`src/rtl/image_frame_loader.sv`:
```
// image_frame_loader
//   Feeds digit_classifier. Takes a raster stream of grayscale pixels over
//   valid/ready, binarises each pixel against a per-frame threshold and packs
//   the bits into a NPIX-bit image. When a full frame has arrived it pulses
//   start for one cycle. It then holds the image and blocks new pixels until
//   the classifier raises cls_valid.
//
// Ports
//   clk, rst_n   clock, asynchronous active-low reset
//   pix_in       grayscale pixel (unsigned)
//   pix_valid    pix_in / pix_sof valid
//   pix_sof      first pixel of a frame
//   pix_ready    loader accepts a pixel this cycle (IDLE/LOAD)
//   thresh_in    threshold, sampled with the SOF pixel
//   cls_valid    classifier completion (rising edge releases WAIT)
//   image_out    packed binary image, bit k = raster index k
//   start        one-cycle classifier start
//   busy         high in FIRE and WAIT
//   frame_err    one-cycle pulse after a SOF arrives mid-frame
module image_frame_loader #(
  parameter int IMG_W    = 14,
  parameter int IMG_H    = 14,
  parameter int PIX_BITS = 8,
  localparam int NPIX    = IMG_W * IMG_H,
  localparam int CW      = $clog2(NPIX + 1)
) (
  input  logic                clk,
  input  logic                rst_n,
  input  logic [PIX_BITS-1:0] pix_in,
  input  logic                pix_valid,
  input  logic                pix_sof,
  output logic                pix_ready,
  input  logic [PIX_BITS-1:0] thresh_in,
  input  logic                cls_valid,
  output logic [NPIX-1:0]     image_out,
  output logic                start,
  output logic                busy,
  output logic                frame_err
);

  typedef enum logic [1:0] {IDLE, LOAD, FIRE, WAIT} state_t;

  localparam logic [CW-1:0] LAST = CW'(NPIX - 1);

  state_t              state, state_nxt;
  logic [CW-1:0]       count;
  logic [PIX_BITS-1:0] thr_q;
  logic                cls_prev;
  logic                xfer;
  logic [PIX_BITS-1:0] thr_eff;
  logic                pix_bit;

  assign xfer    = pix_valid && pix_ready;
  // The SOF pixel is judged against the threshold presented with it, not the
  // one latched for the previous frame.
  assign thr_eff = pix_sof ? thresh_in : thr_q;
  assign pix_bit = (pix_in >= thr_eff);

  // State register
  always_ff @(posedge clk or negedge rst_n) begin
    if (!rst_n) state <= IDLE;
    else        state <= state_nxt;
  end

  // Next-state logic
  always_comb begin
    state_nxt = state;
    case (state)
      IDLE: if (xfer && pix_sof) state_nxt = LOAD;
      LOAD: if (xfer && !pix_sof && count == LAST) state_nxt = FIRE;
      FIRE: state_nxt = WAIT;
      // Only a fresh rising edge releases; a level left high by the previous
      // frame is ignored.
      WAIT: if (cls_valid && !cls_prev) state_nxt = IDLE;
      default: state_nxt = IDLE;
    endcase
  end

  // Outputs decoded from the state register only
  always_comb begin
    pix_ready = (state == IDLE) || (state == LOAD);
    busy      = (state == FIRE) || (state == WAIT);
    start     = (state == FIRE);
  end

  // Datapath: pixel count, latched threshold, image bits, error pulse
  always_ff @(posedge clk or negedge rst_n) begin
    if (!rst_n) begin
      count     <= '0;
      thr_q     <= '0;
      image_out <= '0;
      frame_err <= 1'b0;
      cls_prev  <= 1'b0;
    end else begin
      frame_err <= 1'b0;
      cls_prev  <= cls_valid;
      if (xfer) begin
        if (pix_sof) begin
          // A SOF always restarts the frame; in LOAD it also flags an error.
          image_out[0] <= pix_bit;
          count        <= CW'(1);
          thr_q        <= thresh_in;
          frame_err    <= (state == LOAD);
        end else if (state == LOAD) begin
          image_out[count] <= pix_bit;
          count            <= (count == LAST) ? '0 : count + CW'(1);
        end
        // Non-SOF pixels in IDLE are consumed and dropped.
      end
    end
  end

endmodule

```
`config.mk`:
```
export PLATFORM = ihp-sg13g2
export DESIGN_NAME = image_frame_loader
export DESIGN_NICKNAME = d
export VERILOG_FILES = /design/src/rtl/image_frame_loader.sv
export SDC_FILE = /design/constraint.sdc
export NUM_CORES = 1
export LEC_CHECK = 0
export ABC_CLOCK_PERIOD_IN_PS = 2300
export BUFFER_PORTS_ARGS = -buffer_cell sg13g2_buf_1
export CAP_MARGIN = 20
export CORE_ASPECT_RATIO = 0.7
export CORE_UTILIZATION = 50
export CTS_BUF_LIST = sg13g2_buf_4
export DETAILED_ROUTE_END_ITERATION = 8
export PLACE_DENSITY = 0.81
export SLEW_MARGIN = 20
export SYNTH_ARGS = -nofsm -noshare
export SYNTH_HDL_FRONTEND = slang
export SYNTH_SLANG_ARGS = --single-unit
```
`constraint.sdc`:
```
create_clock -name clk -period 2.3 [get_ports clk]
set_clock_uncertainty 0.2 [all_clocks]
set_input_delay 0.115 -clock clk [delete_from_list [all_inputs] [get_ports clk]]
set_output_delay 0.115 -clock clk [all_outputs]
set_load 0.005 [all_outputs]
```
==> results.tsv, run 1 <==
metric	value	unit
cts_tree	done	
synthTopCellsByArea	dfrbpq_1 (44%), o21ai_1 (7.5%), nor3_1 (7.5%), nand3_1 (7.4%), a21oi_1 (6.7%)	
cp.required	2.36	ns
wl_metal3	31400	microns
synth_seq_area_share	44.1	%
hold_class	input pin to flip-flop	
die_h	218	microns
syn-num-nets	1590	
ioPinCount	221	
rsz0062_at_grt	false	
place_inst	1931	
power-per-cell-area	312	mW/mm^2
hold_viol	0	
ys.warnings.count	1	
drt-metal2-wl	30700	microns
wl_metal4	4610	microns
area_delta_synth_final	12.6	%
tightestPinTransition	0.506	ns
path_class	flip-flop to flip-flop	
viasPerCell	6.91	
maxSlewViolCount	0	
clk_path_buf_depth	3	
drive_gt1_share	14.3	%
fin_cells	2014	
cts_sinks	216	
grt_pass1_vias	13235	
rows	48	
tapcell.inserted	0	
clk_pin_slew	0.05	ns
clkLatencyLatePin	0.40	ns
port_buffers	220	
drt-initial-drc-count	1166	
setup.worst_path.end_class	flip-flop	
min_period	2.13	ns
cp-start-kind	flip-flop	
vias	13907	
cts_root_buffer	buf_4	
cts-htree-levels	3	
worst-endpoint-arrival	2.19	ns
drtPass1Iterations	5	
syn_area	0.0240	sq mm
rr_worst_depth	8	
yosys-top-cells-count	dfrbpq_1 (216), o21ai_1 (199), nor3_1 (198)	
numCtsBuffers	46	
p_leak	1.40	uW
antennaDiodeCount	0	
synth_cells	1569	
hpwlAfterDp	52600	microns
ant_nets	0	
dr.max_layer_used	Metal5	
min_path_cells	6	
synth_area_leader_cell	dfrbpq_1	
grt_start_max_net_pins	9	
synth_top_area_share	44.1	%
status	completed	
wl	67100	microns
die_area	0.0648	sq mm
grt_pass1_wl	99600	microns
gp_congestion	0.563	
peakVddDrop	0.00597	V
die_w	297	microns
cap_violations	0	
setup_tns	0	ns
fmax	470	MHz
worst-path-max-fanout	8	
track_usage	13.2	%
n_fill_cell	2576	
synthDistinctLibCells	32	
drv_fanout	0	
overflow	0	
antenna_found_initial	0	
ys.flop_type	dfrbpq_1	
finalSetupViolations	0	
synth_seq_cells	216	
slew_headroom	79.8	%
drc	0	
wl_per_cell	33.3	microns
start_util	50.6	%
synth_most_common_cell	dfrbpq_1	
fin_crit_sh	92.5	%
nets	2014	
synth.avg_cell_area	15.3	sq um
core	0.0474	sq mm
## path summary, 6_finish.rpt
kind / slack (ns) / end / start
setup / recovery: 0.17 / image_out[123]$_DFFE_PN0P_ / state[0]$_DFFE_PN0P_
hold / removal: 0.06 / image_out[68]$_DFFE_PN0P_ / pix_in[5]
setup reg to reg: 0.17 / image_out[123]$_DFFE_PN0P_ / state[0]$_DFFE_PN0P_
hold reg to reg: 0.13 / image_out[147]$_DFFE_PN0P_ / image_out[147]$_DFFE_PN0P_
max in group asynchronous: 1.29 / image_out[117]$_DFFE_PN0P_ / rst_n
min in group asynchronous: 0.10 / image_out[27]$_DFFE_PN0P_ / rst_n
## layout by cell type, fill, tap and decap left out, drive strengths merged, types with 6 or more instances in the layout
master	instances
nand2b	12
nand3	196
or4	14
a21oi	196
nor4	17
and2	7
o21ai	199
a22oi	6
dfrbpq	216
dlygate4sd3	13
mux2	18
nand2	210
nor2	29
nor3	200
or2	8
inv	35
buf	620
## power breakdown
group | internal [uW] | switching [uW]
clock network | 818 | 981
logic | 351 | 956
registers | 5240 | 68.3
## per-stage QoR
stage	hold slack [ns]	power, uW	utilization, %	worst slack (ns)	area, sq um
after CTS	0.0323	8360	56.9	0.174	27000
after global routing	0.0643	8650	57.0	0.0302	27000
after detailed placement	0.0143	6620	54.7	0.128	25900
after global placement	0.0131	6590	54.7	0.204	25900
after floorplan	-0.0528	6100	-	0.817	24000
final	0.0575	8410	57.0	0.171	27000
## cell type report
type	instances	area, sq um	share of cell area [%]
multi-input combinational	1130	10900	40.5
sequential	216	10600	39.2
timing repair buffer	584	4560	16.9
clock buffer	49	711	2.63
clock inverter	20	127	0.470
inverter	15	81.6	0.302
## kinds of logic (layout without fill, tap and decap cells)
logic type | Yosys count | after routing | share of synthesized area, %
flip-flops | 216 | 216 | 44.1
buffers and inverters | 223 | 668 | 10.3
AO/OA/AOI/OAI | 403 | 403 | 15.8
XOR/XNOR | 6 | 6 | 0.363
multiplexers | 18 | 18 | 1.36
AND/OR/NAND/NOR | 703 | 703 | 28.1
## registers in the layout, summed over array words and instances (netlist names)
name,flops
image_out,196
frame_err,1
cls_prev,1
state,2
thr_q,8
count,8
## critical path, cell delays in order, from the launching register on
cell	delay [ns]
dfrbpq_1	0.25
nand3b_1	0.41
buf_2	0.24
or4_1	0.34
buf_2	0.16
buf_1	0.10
nor3_1	0.17
a21oi_1	0.07
o21ai_1	0.05
## layer usage
layer,vias up,GRT usage (%)
Metal4,26,0.606
Metal3,810,22.1
Metal2,6555,30.8
Metal5,-,0.158
Metal1,6516,-
## repair_timing
item | CTS | global route
hold buffers | 13 | 0
setup buffers | 0 | 1
hold endpoints to repair | 19 | 0
resized for setup | 0 | 0
setup endpoints to repair | 0 | 1
(Power assumes the default switching activity.)
==> run 2: changes to the inputs <==
- ABC_AREA: not set -> 1
- PLACE_DENSITY: 0.81 -> 0.84
==> run 2 against run 1 <==
  * Synthesized area is 21% lower
  * Critical path depth is 11 higher
  * Setup slack better by 0.0037 ns
  * Critical endpoint is now image_out[79]$_DFFE_PN0P_
  * Largest cell class is now sequential cells
==> results.tsv, run 2 <==
metric	value	unit	change
grt_pass1_wl	68300	microns	was 99600 microns
final_cell_mix	nand2_1 (430), buf_1 (388), nor2_1 (230), dfrbpq_1 (216), o21ai_1 (208)		was buf_1 (519), dfrbpq_1 (216), o21ai_1 (199), nor3_1 (198), nand3_1 (196)
synthTopCellsByArea	dfrbpq_1 (56%), nand2_1 (16%), o21ai_1 (9.9%), nor2_1 (8.8%), buf_2 (2.0%)		was dfrbpq_1 (44%), o21ai_1 (7.5%), nor3_1 (7.5%), nand3_1 (7.4%), a21oi_1 (6.7%)
yosys-top-cells-count	nand2_1 (430), nor2_1 (230), dfrbpq_1 (216)		was dfrbpq_1 (216), o21ai_1 (199), nor3_1 (198)
finalSetupViolations	0		unchanged
largest_register_ffs	196		unchanged
largest_registers	image_out (196), count (8), thr_q (8)		unchanged
worst-path-max-fanout	8		unchanged
synth_seq_cells	216		unchanged
die_w	268	microns	was 297 microns
slew_headroom	88.9	%	was 79.8%
synth_cells	1284		was 1569
cts-htree-levels	3		unchanged
synth_top_area_share	55.6	%	was 44.1%
hold_class	input pin to flip-flop		unchanged
syn_area	0.0190	sq mm	was 0.0240 sq mm
multi_input_area	0.00729	sq mm	was 0.0109 sq mm
track_usage	10.9	%	was 13.2%
overflow	0		unchanged
setup_ws	0.175	ns	was 0.171 ns
crit_family	buffers and inverters		was simple AND/OR/NAND/NOR gates
rows	42		was 48
ys.flop_type	dfrbpq_1		unchanged
cap_violations	0		unchanged
clk_pin_slew	0.05	ns	about the same
synth_most_common_cell	nand2_1		was dfrbpq_1
drc	0		unchanged
maxSlewViolCount	0		unchanged
ys.warnings.count	1		unchanged
min_period	2.12	ns	was 2.13 ns
crit_slowest_cell	dlygate4sd3_1		was nand3b_1
antenna_found_initial	0		unchanged
hold_viol	0		unchanged
path_class	input pin to flip-flop		was flip-flop to flip-flop
post_cts_resized	0		unchanged
wl_per_cell	26.9	microns	was 33.3 microns
fmax	471	MHz	was 470 MHz
die_h	198	microns	was 218 microns
cts_root_buffer	buf_4		unchanged
setup.worst_path.end_class	flip-flop		unchanged
crit_buf_inv	6		was 3
hpwlAfterDp	35800	microns	was 52600 microns
antennaDiodeCount	0		unchanged
ant_nets	0		unchanged
post-place-ws	0.343	ns	was 0.128 ns
setup_tns	0	ns	unchanged
synthDistinctLibCells	25		was 32
finalPower	8240	uW	was 8410 uW
drtPass1Iterations	4		was 5
tapcell.inserted	0		unchanged
grt_start_max_net_pins	9		unchanged
clkLatencyLatePin	0.39	ns	was 0.40 ns
cp-start-kind	input pin		was flip-flop
fin_crit_sh	92.4	%	was 92.5%
synth_area_leader_cell	dfrbpq_1		unchanged
power-per-cell-area	370	mW/mm^2	was 312 mW/mm^2
syn-num-nets	1305		was 1590
nets	1679		was 2014
gp_congestion	0.550		was 0.563
grt_pass1_vias	9628		was 13235
drt-initial-drc-count	578		was 1166
status	completed		unchanged
area_delta_synth_final	17.2	%	was 12.6%
start_util	51.5	%	was 50.6%
ioPinCount	221		unchanged
clk_path_buf_depth	3		unchanged
regMostFlops	image_out		unchanged
mostFrequentLayoutCell	nand2_1		was buf_1
viasPerCell	5.74		was 6.91
vias	9643		was 13907
worst-endpoint-arrival	2.18	ns	was 2.19 ns
core	0.0370	sq mm	was 0.0474 sq mm
cts_tree	done		unchanged
tightestPinTransition	0.278	ns	was 0.506 ns
critPathMostFrequentCell	nand2_1		was buf_2
die_area	0.0531	sq mm	was 0.0648 sq mm
n_fill_cell	1969		was 2576
rsz0062_at_grt	false		unchanged
drv_fanout	0		unchanged
worst_path_largest_cell_delay	0.37	ns	was 0.41 ns
synth.avg_cell_area	14.8	sq um	was 15.3 sq um
regArea	0.0106	sq mm	unchanged
synth_seq_area_share	55.6	%	was 44.1%
worstPathCellList	dlygate4sd3_1 > buf_1 > nand2_1 > dlygate4sd3_1 > nand2_1 > nor2b_1 > nor2_1 > nand2_1 > nand2_1 > nand2_1 > nand2_1 > nand2_1 > nand2_1 > nand2_1 > buf_8 > buf_1 > buf_1 > nand2_1 > nand2_1		was nand3b_1 > buf_2 > or4_1 > buf_2 > buf_1 > nor3_1 > a21oi_1 > o21ai_1
wl	45200	microns	was 67100 microns
p_leak	1.02	uW	was 1.40 uW
drive_gt1_share	5.29	%	was 14.3%
cts_sinks	216		unchanged
timing.hold.ws	0.0532	ns	was 0.0575 ns
port_buffers	220		unchanged
cp.required	2.35	ns	was 2.36 ns
peakVddDrop	0.00733	V	was 0.00597 V
numCtsBuffers	43		was 46
## run 2: changes by cell type after synthesis, moves of 37 or more
cell,previous run,this run
a21oi_1,177,8
buf_2,80,41
buf_8,39,2
nand2_1,74,430
nand2_2,136,11
nand3_1,196,3
nor2_1,20,230
nor3_1,198,6
## run 2: repair_timing
action	in CTS	in global routing
setup buffers	0	0
hold endpoints to repair	16	0
hold buffers	20	0
## run 2: cell type report
type                            count  share of cell area (%)
Inverter                           46                    1.18
Clock inverter                     19                   0.489
Timing Repair Buffer              425                    14.9
Clock buffer                       49                    3.19
Multi-Input combinational cell    926                    32.7
Sequential cell                   216                    47.5
## run 2: logic make-up (layout without fill, tap and decap cells)
group           Yosys count  count (layout)  share of synthesized area (%)
xor+xnor                  1               1                         0.0763
simple gates            702             702                           27.4
mux                       2               2                          0.191
buf+inv                 142             539                           6.03
flops                   216             216                           55.6
compound gates          221             221                           10.6
## run 2: where the power goes
part	internal [uW]	switching, uW
Combinational	320	797
Clock	809	894
Sequential	5330	86.8
## run 2: per-stage QoR
| step | std cells | cell area [sq um] | util (%) |
|---|---|---|---|
| 2_1_floorplan | 1284 | 19000 | - |
| 3_3_place_gp | 1593 | 21100 | 57.2 |
| 3_5_place_dp | 1593 | 21100 | 57.2 |
| 4_1_cts | 1681 | 22300 | 60.3 |
| 5_1_grt | 1681 | 22300 | 60.3 |
| 6_report | 1681 | 22300 | 60.3 |
## run 2: tightest hold or removal path, stage by stage
cell	delay [ns]
buf_1	0.06
nand2b_1	0.04
nand2_1	0.07
buf_8	0.10
buf_2	0.13
nand2_1	0.05
nand2_1	0.04
## run 2: final timing paths
path	depth (start not counted)	startpoint	end	slack, ns
max	19	pix_sof	image_out[79]$_DFFE_PN0P_	0.18
min	7	pix_in[7]	image_out[68]$_DFFE_PN0P_	0.05
max reg2reg	13	state[1]$_DFFE_PN0P_	image_out[157]$_DFFE_PN0P_	0.28
min reg2reg	2	image_out[24]$_DFFE_PN0P_	image_out[24]$_DFFE_PN0P_	0.10
max in group asynchronous	4	rst_n	image_out[44]$_DFFE_PN0P_	1.25
min in group asynchronous	2	rst_n	image_out[2]$_DFFE_PN0P_	0.07
## run 2: per-layer routing
layer / vias up / track usage (%) / wire (microns) / share of wire (%)
Metal2: 4408 / 25.9 / 22600 / 50
Metal5: - / 0 / 14 / 0.031
Metal3: 248 / 18.4 / 21300 / 47
Metal4: 2 / 0.132 / 1320 / 2.9
Metal1: 4985 / - / - / -
